**config.mk**
```make
export PLATFORM = asap7
export DESIGN_NAME = imm_prefix_seq
export DESIGN_NICKNAME = d
export VERILOG_FILES = /design/src/rtl/imm_prefix_seq_pkg.sv /design/src/rtl/sign_ext_4_16.sv /design/src/rtl/imm_prefix_seq.sv
export SDC_FILE = /design/constraint.sdc
export NUM_CORES = 1
export LEC_CHECK = 0
export ABC_AREA = 0
export BUFFER_PORTS_ARGS = -buffer_cell BUFx2_ASAP7_75t_R
export CORE_MARGIN = 1
export CORE_UTILIZATION = 49
export CORNER = BC
export DETAILED_ROUTE_END_ITERATION = 10
export GPL_ROUTABILITY_DRIVEN = 0
export PLACE_DENSITY = 0.73
export SKIP_CTS_REPAIR_TIMING = 1
export SYNTH_ARGS = -nofsm -noshare
export SYNTH_HDL_FRONTEND = slang
export SYNTH_SLANG_ARGS = --single-unit
```
**constraint.sdc**
```tcl
# times in ps, capacitances in fF
create_clock -name clk -period 170 [get_ports clk]
set_clock_uncertainty 10 [all_clocks]
set_input_delay 25.5 -clock clk [delete_from_list [all_inputs] [get_ports clk]]
set_output_delay 25.5 -clock clk [all_outputs]
set_load 1 [all_outputs]
```
**src/rtl/imm_prefix_seq_pkg.sv**
```systemverilog
// Shared constants and state encoding for the immediate/prefix sequencer.
package imm_prefix_seq_pkg;

  localparam int IMM_W    = 16;
  localparam int SHORT_W  = 4;
  localparam int PREFIX_W = 12;

  localparam logic [3:0] PREFIX_OP = 4'hF;
  localparam logic [3:0] ZEXT_OP   = 4'hE;

  typedef enum logic {
    IDLE = 1'b0,
    HELD = 1'b1
  } state_t;

endpackage

```
**src/rtl/sign_ext_4_16.sv**
```systemverilog
// Combinational sign extension of a short immediate to the full immediate width.
module sign_ext_4_16
  import imm_prefix_seq_pkg::*;
(
  input  logic [SHORT_W-1:0] i_short,
  output logic [IMM_W-1:0]   o_imm
);

  assign o_imm = {{(IMM_W-SHORT_W){i_short[SHORT_W-1]}}, i_short};

endmodule

```
**src/rtl/imm_prefix_seq.sv**
```systemverilog
// Forms 16-bit immediates from short fields or PREFIX payloads; one registered output entry.
// Optional IMM_PREFIX_ZEXT_EN: ZEXT_OP zero-extends its short immediate when no prefix is pending.
module imm_prefix_seq
  import imm_prefix_seq_pkg::*;
(
  input  logic        clk,
  input  logic        rst,
  input  logic        flush,
  input  logic        in_valid,
  output logic        in_ready,
  input  logic [15:0] in_instr,
  output logic        out_valid,
  input  logic        out_ready,
  output logic [3:0]  out_op,
  output logic [15:0] out_imm,
  output logic        out_prefixed,
  output logic        err_dbl_prefix
);

  state_t              r_state;
  state_t              w_state_nxt;
  logic [PREFIX_W-1:0] r_prefix;
  logic [PREFIX_W-1:0] w_prefix_nxt;
  logic                r_out_valid;
  logic                w_out_valid_nxt;
  logic [3:0]          r_out_op;
  logic [3:0]          w_out_op_nxt;
  logic [IMM_W-1:0]    r_out_imm;
  logic [IMM_W-1:0]    w_out_imm_nxt;
  logic                r_out_prefixed;
  logic                w_out_prefixed_nxt;
  logic                r_err;
  logic                w_err_nxt;

  logic [3:0]          w_op;
  logic                w_is_prefix;
  logic                w_in_ready;
  logic                w_accept;
  logic [IMM_W-1:0]    w_sext;
  logic [IMM_W-1:0]    w_short_imm;

  assign w_op        = in_instr[15:12];
  assign w_is_prefix = (w_op == PREFIX_OP);
  assign w_in_ready  = (!r_out_valid || out_ready) && !flush;
  assign w_accept    = in_valid && w_in_ready;

  sign_ext_4_16 u_sext (
    .i_short (in_instr[SHORT_W-1:0]),
    .o_imm   (w_sext)
  );

`ifdef IMM_PREFIX_ZEXT_EN
  assign w_short_imm = (w_op == ZEXT_OP) ? {{(IMM_W-SHORT_W){1'b0}}, in_instr[SHORT_W-1:0]} : w_sext;
`else
  assign w_short_imm = w_sext;
`endif

  always_comb begin
    w_state_nxt        = r_state;
    w_prefix_nxt       = r_prefix;
    w_out_valid_nxt    = r_out_valid && !out_ready;
    w_out_op_nxt       = r_out_op;
    w_out_imm_nxt      = r_out_imm;
    w_out_prefixed_nxt = r_out_prefixed;
    w_err_nxt          = r_err;
    if (flush) begin
      // Redirect drops both the pending prefix and the output entry; the sticky error survives.
      w_state_nxt     = IDLE;
      w_out_valid_nxt = 1'b0;
    end else if (w_accept) begin
      if (w_is_prefix) begin
        w_prefix_nxt = in_instr[PREFIX_W-1:0];
        w_state_nxt  = HELD;
        if (r_state == HELD) begin
          w_err_nxt = 1'b1;
        end
      end else begin
        w_state_nxt     = IDLE;
        w_out_valid_nxt = 1'b1;
        w_out_op_nxt    = w_op;
        if (r_state == HELD) begin
          w_out_imm_nxt      = {r_prefix, in_instr[SHORT_W-1:0]};
          w_out_prefixed_nxt = 1'b1;
        end else begin
          w_out_imm_nxt      = w_short_imm;
          w_out_prefixed_nxt = 1'b0;
        end
      end
    end
  end

  always_ff @(posedge clk or posedge rst) begin
    if (rst) begin
      r_state <= IDLE;
    end else begin
      r_state <= w_state_nxt;
    end
  end

  always_ff @(posedge clk or posedge rst) begin
    if (rst) begin
      r_prefix       <= '0;
      r_out_valid    <= 1'b0;
      r_out_op       <= '0;
      r_out_imm      <= '0;
      r_out_prefixed <= 1'b0;
      r_err          <= 1'b0;
    end else begin
      r_prefix       <= w_prefix_nxt;
      r_out_valid    <= w_out_valid_nxt;
      r_out_op       <= w_out_op_nxt;
      r_out_imm      <= w_out_imm_nxt;
      r_out_prefixed <= w_out_prefixed_nxt;
      r_err          <= w_err_nxt;
    end
  end

  assign in_ready       = w_in_ready;
  assign out_valid      = r_out_valid;
  assign out_op         = r_out_op;
  assign out_imm        = r_out_imm;
  assign out_prefixed   = r_out_prefixed;
  assign err_dbl_prefix = r_err;

endmodule

```
==> results of run 1 <==
cell usage after synthesis:
cell,n
DFFASRHQNx1,36
NAND2x1,36
INVx1,27
OA21x2,26
AOI21x1,15
OAI21x1,7
BUFx3,4
BUFx6f,4
OR2x2,2
AND4x1,1
BUFx12f,1
BUFx2,1
INVx2,1
NOR2x1,1
NOR2x2,1
OR3x4,1
OR4x1,1
OR5x1,1
TIEHIx1,1
power breakdown:
group | switching [mW] | internal, mW | total [mW]
Sequential | 0.0448 | 0.350 | 0.395
Clock | 0.102 | 0.0868 | 0.189
Combinational | 0.0894 | 0.120 | 0.209
final cells by class:
cell class              count  area, µm²
clock buffers               7      0.671
fillers                   272       15.8
inverters                  28       1.24
multi-input cells          92       9.29
flip-flops and latches     36       13.6
well taps                  52       1.52
tie cells                  36       1.57
repair buffers             79       6.34
cell families after synthesis:
group | count (synthesis) | share of synthesized area, %
buffers and inverters | 38 | 9.86
DFF | 36 | 53.7
AOI/OAI and AO/OA | 48 | 20.5
other | 1 | 0.172
and+or+nand+nor | 44 | 15.8
layer usage:
layer | vias to the layer above | part of all wire (%) | wire [µm]
M7 | - | 0 | 0
M6 | 0 | 0 | 0
M5 | 0 | 4.1 | 19
M4 | 28 | 9.8 | 45
M3 | 102 | 46 | 213
M2 | 945 | 39 | 181
M1 | 702 | - | -
registers in the layout (all words and copies together) (netlist names):
signal and cells:
out_op 4, out_imm 16, r_prefix 12, r_state 1, out_prefixed 1, out_valid 1, err_dbl_prefix 1
path summary, 6_finish.rpt:
path / start / cells past startpoint / slack (ps) / endpoint
min in group asynchronous: rst / 3 / 3 / out_imm[12]
worst max-delay path: out_valid / 5 / -6 / out_imm[5]
worst min register to register: err_dbl_prefix / 1 / 28 / err_dbl_prefix
worst max register to register: out_valid / 5 / -6 / out_imm[5]
max in group asynchronous: rst / 4 / 91 / out_valid
worst min-delay path: in_instr[2] / 3 / 2 / r_prefix[2]
per-stage QoR:
step	hold WS, ps	area, µm²	util (%)	cells	setup slack (ps)
3_3_place_gp	27.0	31.5	62.9	297	3.75
4_1_cts	-13.4	32.2	64.3	304	-5.37
6_report	2.49	34.3	68.5	330	-5.82
3_5_place_dp	28.4	31.5	62.9	297	0.954
2_1_floorplan	9.53	27.0	-	202	-0.915
5_1_grt	0.571	34.3	68.5	330	-8.78
worst register-to-register path, stage by stage, from the launching register on:
cell and delay (ps):
DFFASRHQNx1 51, NOR2x2 15, OR4x1 32, BUFx6f 22, NAND2x1 18, OA21x2 17
==> flow_metrics.env, run 1 <==
export IMPL_grt_busiest_layer="M2"
export IMPL_finalSetupTns_ps=-97.8
export IMPL_path_delay_family="simple AND/OR/NAND/NOR gates"
export IMPL_syn_area_um2=25.4
export IMPL_status="finished, violations left"
export IMPL_drcViolationCount=0
export IMPL_drt_first_pass_iters=3
export IMPL_synthTopCellsByArea="DFFASRHQNx1, NAND2x1, OA21x2, AOI21x1, INVx1"
export IMPL_period_minus_slack_ps=176
export IMPL_cp_required_ps=185
export IMPL_cts_sinks=36
export IMPL_cp_max_fo=20
export IMPL_grt_overflow_total=0
export IMPL_htreeDepth=2
export IMPL_finalNetCount=299
export IMPL_die_area_um2=84.7
export IMPL_cts_path_max_buffers=2
export IMPL_max_stage_delay_ps=51
export IMPL_power_density_nw_per_um2=23100
export IMPL_hold_violations=0
export IMPL_fmax_ghz=5.69
export IMPL_crit_slowest_cell="DFFASRHQNx1"
export IMPL_power_leakage_nw=17.3
export IMPL_via_per_inst=5.38
export IMPL_via_count=1777
export IMPL_violations="negative setup slack"
export IMPL_timing_final_crit_share_pct=103
export IMPL_critPathBufInv=1
export IMPL_grt_pass1_vias=1537
export IMPL_ant_nets=0
export IMPL_grt_max_degree=27
export IMPL_dp_hpwl_um=315
export IMPL_m2_usage_pct=16.2
export IMPL_crit_chain="NOR2x2 > OR4x1 > BUFx6f > NAND2x1 > OA21x2"
export IMPL_num_rows=26
export IMPL_grt_pass1_wl_um=709
export IMPL_syn_to_final_growth_pct=34.8
export IMPL_layout_setup_ws_ps=-5.82
export IMPL_rsz0062_at_grt="yes"
export IMPL_layout_common_cells="BUFx2, DFFASRHQNx1, TIEHIx1, NAND2x1, INVx1"
export IMPL_ir_drop_mv=4.86
export IMPL_die_w_um=9.20
export IMPL_cts_tree="done"
export IMPL_end_kind="flop"
export IMPL_synth_top_area_share_pct=53.7
export IMPL_yosys_register_bits=36
export IMPL_synthCells=167
export IMPL_pin_count=45
export IMPL_synthDistinctLibCells=19
export IMPL_yosysTopAreaCell="DFFASRHQNx1"
export IMPL_die_h_um=9.20
export IMPL_drive_above_1_share_pct=42.4
export IMPL_root_buffer="BUFx2"
export IMPL_cts_buffers=5
export IMPL_relSlewSlack_pct=74.6
export IMPL_drt_wl_total_um=461
export IMPL_start_util_pct=50.8
export IMPL_yosys_warnings=1
export IMPL_grtUsageTotal_pct=6.50
export IMPL_worstMarginPinSlew_ps=81.4
export IMPL_m4_usage_pct=3.19
export IMPL_clk_pin_slew_worst_paths_ps=24
export IMPL_clock_latency_ps=37
export IMPL_drtIter0Drc=27
export IMPL_start_kind="flop"
export IMPL_cp_data_arrival_time_ps=191
export IMPL_ys_seq_area_share_pct=53.7
export IMPL_setup_viol=33
export IMPL_maxSlewViolCount=0
export IMPL_power_mw=0.793
export IMPL_hold_class="primary input to flop"
export IMPL_insertedDiodeCount=0
export IMPL_final_common_cell="BUFx2"
export IMPL_synth_area_per_cell_um2=0.152
export IMPL_max_cap_viol_count=0
export IMPL_path_class="flop to flop"
export IMPL_io_buffers=44
export IMPL_m3_usage_pct=10.4
export IMPL_wl_per_cell_um=1.40
export IMPL_placeableCoreArea_um2=50.0
Note: power is estimated with default switching activity, not from simulation.
==> inputs of run 2 (changes only) <==
--- a/config.mk
+++ b/config.mk
@@ -7,8 +7,10 @@
 export LEC_CHECK = 0
 export ABC_AREA = 0
 export BUFFER_PORTS_ARGS = -buffer_cell BUFx2_ASAP7_75t_R
+export CELL_PAD_IN_SITES_DETAIL_PLACEMENT = 0
+export CELL_PAD_IN_SITES_GLOBAL_PLACEMENT = 1
 export CORE_MARGIN = 1
-export CORE_UTILIZATION = 49
+export CORE_UTILIZATION = 39
 export CORNER = BC
 export DETAILED_ROUTE_END_ITERATION = 10
 export GPL_ROUTABILITY_DRIVEN = 0
==> run 2 against run 1 <==
Compared with the run above:
- the run still ends with negative setup slack unresolved
- largest cell class unchanged
- critical path depth stayed put
- sequential share of layout area is 0.72 points lower
- cell count is 2.1% higher
- register-to-register slack better by 2 ps
- global-route usage is 0.68 points lower
- first-iteration DRC count is 59% higher
- utilization is 13 points lower
- routed wire length is 1.1% lower
- hold slack worse by 2.1 ps
- largest power group unchanged
- critical path type unchanged
==> flow_metrics.env, run 2 (same netlist as run 1, synthesis figures left out) <==
export IMPL_cp_max_fo=8
export IMPL_period_minus_slack_ps=174
export IMPL_relSlewSlack_pct=74.3
export IMPL_ir_drop_mv=5.01
export IMPL_dp_cells=306
export IMPL_start_kind="flop"
export IMPL_cp_data_arrival_time_ps=189
export IMPL_timing_final_crit_share_pct=102
export IMPL_routed_wl_m3_um=207
export IMPL_max_cap_viol_count=0
export IMPL_grt_pass1_vias=1702
export IMPL_grtUsageTotal_pct=5.82
export IMPL_wl_m2_um=186
export IMPL_stdcell_count=337
export IMPL_r2r_end="out_imm[2]"
export IMPL_power_frac_comb_pct=27.0
export IMPL_clk_pin_slew_worst_paths_ps=23
export IMPL_grt_overflow_total=0
export IMPL_path_class="flop to flop"
export IMPL_largest_reg_flops=16
export IMPL_placeableCoreArea_um2=63.0
export IMPL_die_w_um=10.1
export IMPL_fill_cells=367
export IMPL_rrSetupSlack_ps=-4
export IMPL_multi_input_area_um2=9.42
export IMPL_die_area_um2=101
export IMPL_place_ws_ps=1.81
export IMPL_insertedDiodeCount=0
export IMPL_worstMarginPinSlew_ps=82.2
export IMPL_cts_buffers=5
export IMPL_start_util_pct=40.4
export IMPL_htreeDepth=2
export IMPL_p_sw_share_pct=29.9
export IMPL_drcViolationCount=0
export IMPL_drtIter0Drc=43
export IMPL_grt_max_degree=37
export IMPL_power_leakage_nw=18.3
export IMPL_drive_above_1_share_pct=43.7
export IMPL_final_common_cell="BUFx2"
export IMPL_finalNetCount=299
export IMPL_status="finished, violations left"
export IMPL_ant_nets=0
export IMPL_wl_m4_um=37
export IMPL_hold_class="primary input to asynchronous set/reset pin"
export IMPL_setup_viol=31
export IMPL_pin_count=45
export IMPL_die_h_um=10.1
export IMPL_dp_hpwl_um=325
export IMPL_layout_common_cells="BUFx2, DFFASRHQNx1, TIEHIx1, NAND2x1, INVx1"
export IMPL_internal_power_mw=0.554
export IMPL_drt_wl_total_um=456
export IMPL_regArea_um2=13.6
export IMPL_cts_tree="done"
export IMPL_cts_path_max_buffers=2
export IMPL_rsz0062_at_grt="yes"
export IMPL_violations="negative setup slack"
export IMPL_layout_setup_ws_ps=-4.09
export IMPL_syn_to_final_growth_pct=37.3
export IMPL_via_per_inst=5.26
export IMPL_whs_ps=0.389
export IMPL_drt_first_pass_iters=3
export IMPL_maxSlewViolCount=0
export IMPL_hold_violations=0
export IMPL_reg2reg_from="out_valid"
export IMPL_clock_latency_ps=37
export IMPL_num_rows=29
export IMPL_switching_power_mw=0.237
export IMPL_cts_sinks=36
export IMPL_end_kind="flop"
export IMPL_fmax_ghz=5.74
export IMPL_via_count=1771
export IMPL_grt_pass1_wl_um=746
export IMPL_power_density_nw_per_um2=22700
export IMPL_io_buffers=44
export IMPL_cp_required_ps=185
export IMPL_wl_per_cell_um=1.35
export IMPL_p_seq_share_pct=49.9
export IMPL_ff2ff_path_depth=5
export IMPL_p_clk_share_pct=23.1
export IMPL_power_mw=0.791
export IMPL_root_buffer="BUFx2"
[run 2: cell count changes in the layout (fill, tap and decap cells not counted), sizes merged]
cell,change
BUF,+1
[run 2: worst max-delay path by stage]
stage	depth (start not counted)	start	end
2_1_floorplan	6	out_valid	r_prefix[0]
3_3_place_gp	5	out_valid	out_imm[4]
3_5_place_dp	5	out_valid	out_prefixed
4_1_cts	4	out_valid	in_ready
5_1_grt	5	out_valid	out_imm[0]
6_report	5	out_valid	out_imm[2]
[run 2: layout make-up]
class | count | share of cell area, %
sequential | 36 | 39.1
multi-input combinational | 92 | 27.0
tap | 58 | 4.85
timing repair buffer | 79 | 19.0
inverter | 28 | 3.55
clock buffer | 8 | 1.96
tie | 36 | 4.51
[run 2: metrics by stage]
stage | instance area [µm²] | setup TNS (ps) | utilization, %
after CTS | 32.6 | -16.5 | 51.8
final | 34.9 | -80.5 | 55.4
after global placement | 31.9 | 0 | 50.7
after floorplan | 27.0 | -6.89 | -
after detailed placement | 31.9 | 0 | 50.7
after global routing | 34.9 | -160 | 55.4
[run 2: power by group through the flow]
stage,Combinational [mW],Clock (mW),Sequential [mW]
2_1_floorplan,0.139,0,0.398
3_3_place_gp,0.196,0,0.403
3_5_place_dp,0.198,0,0.402
4_1_cts,0.198,0.186,0.394
5_1_grt,0.227,0.194,0.398
6_report,0.213,0.183,0.395
[run 2: metal layers]
layer / share of wire [%] / vias up / track usage [%]
M3: 45 / 72 / 10.3
M2: 41 / 969 / 13.1
M7: 0 / - / 0
M5: 5.7 / 0 / 2.70
M4: 8.1 / 27 / 2.84
M6: 0 / 0 / 0
M1: - / 703 / -
[run 2: worst max-delay path, stage by stage, from the launching register on]
cell         delay (ps)
DFFASRHQNx1          51
NOR2x2               14
OR4x2                39
BUFx6f               20
NAND2x1               8
OA21x2               17
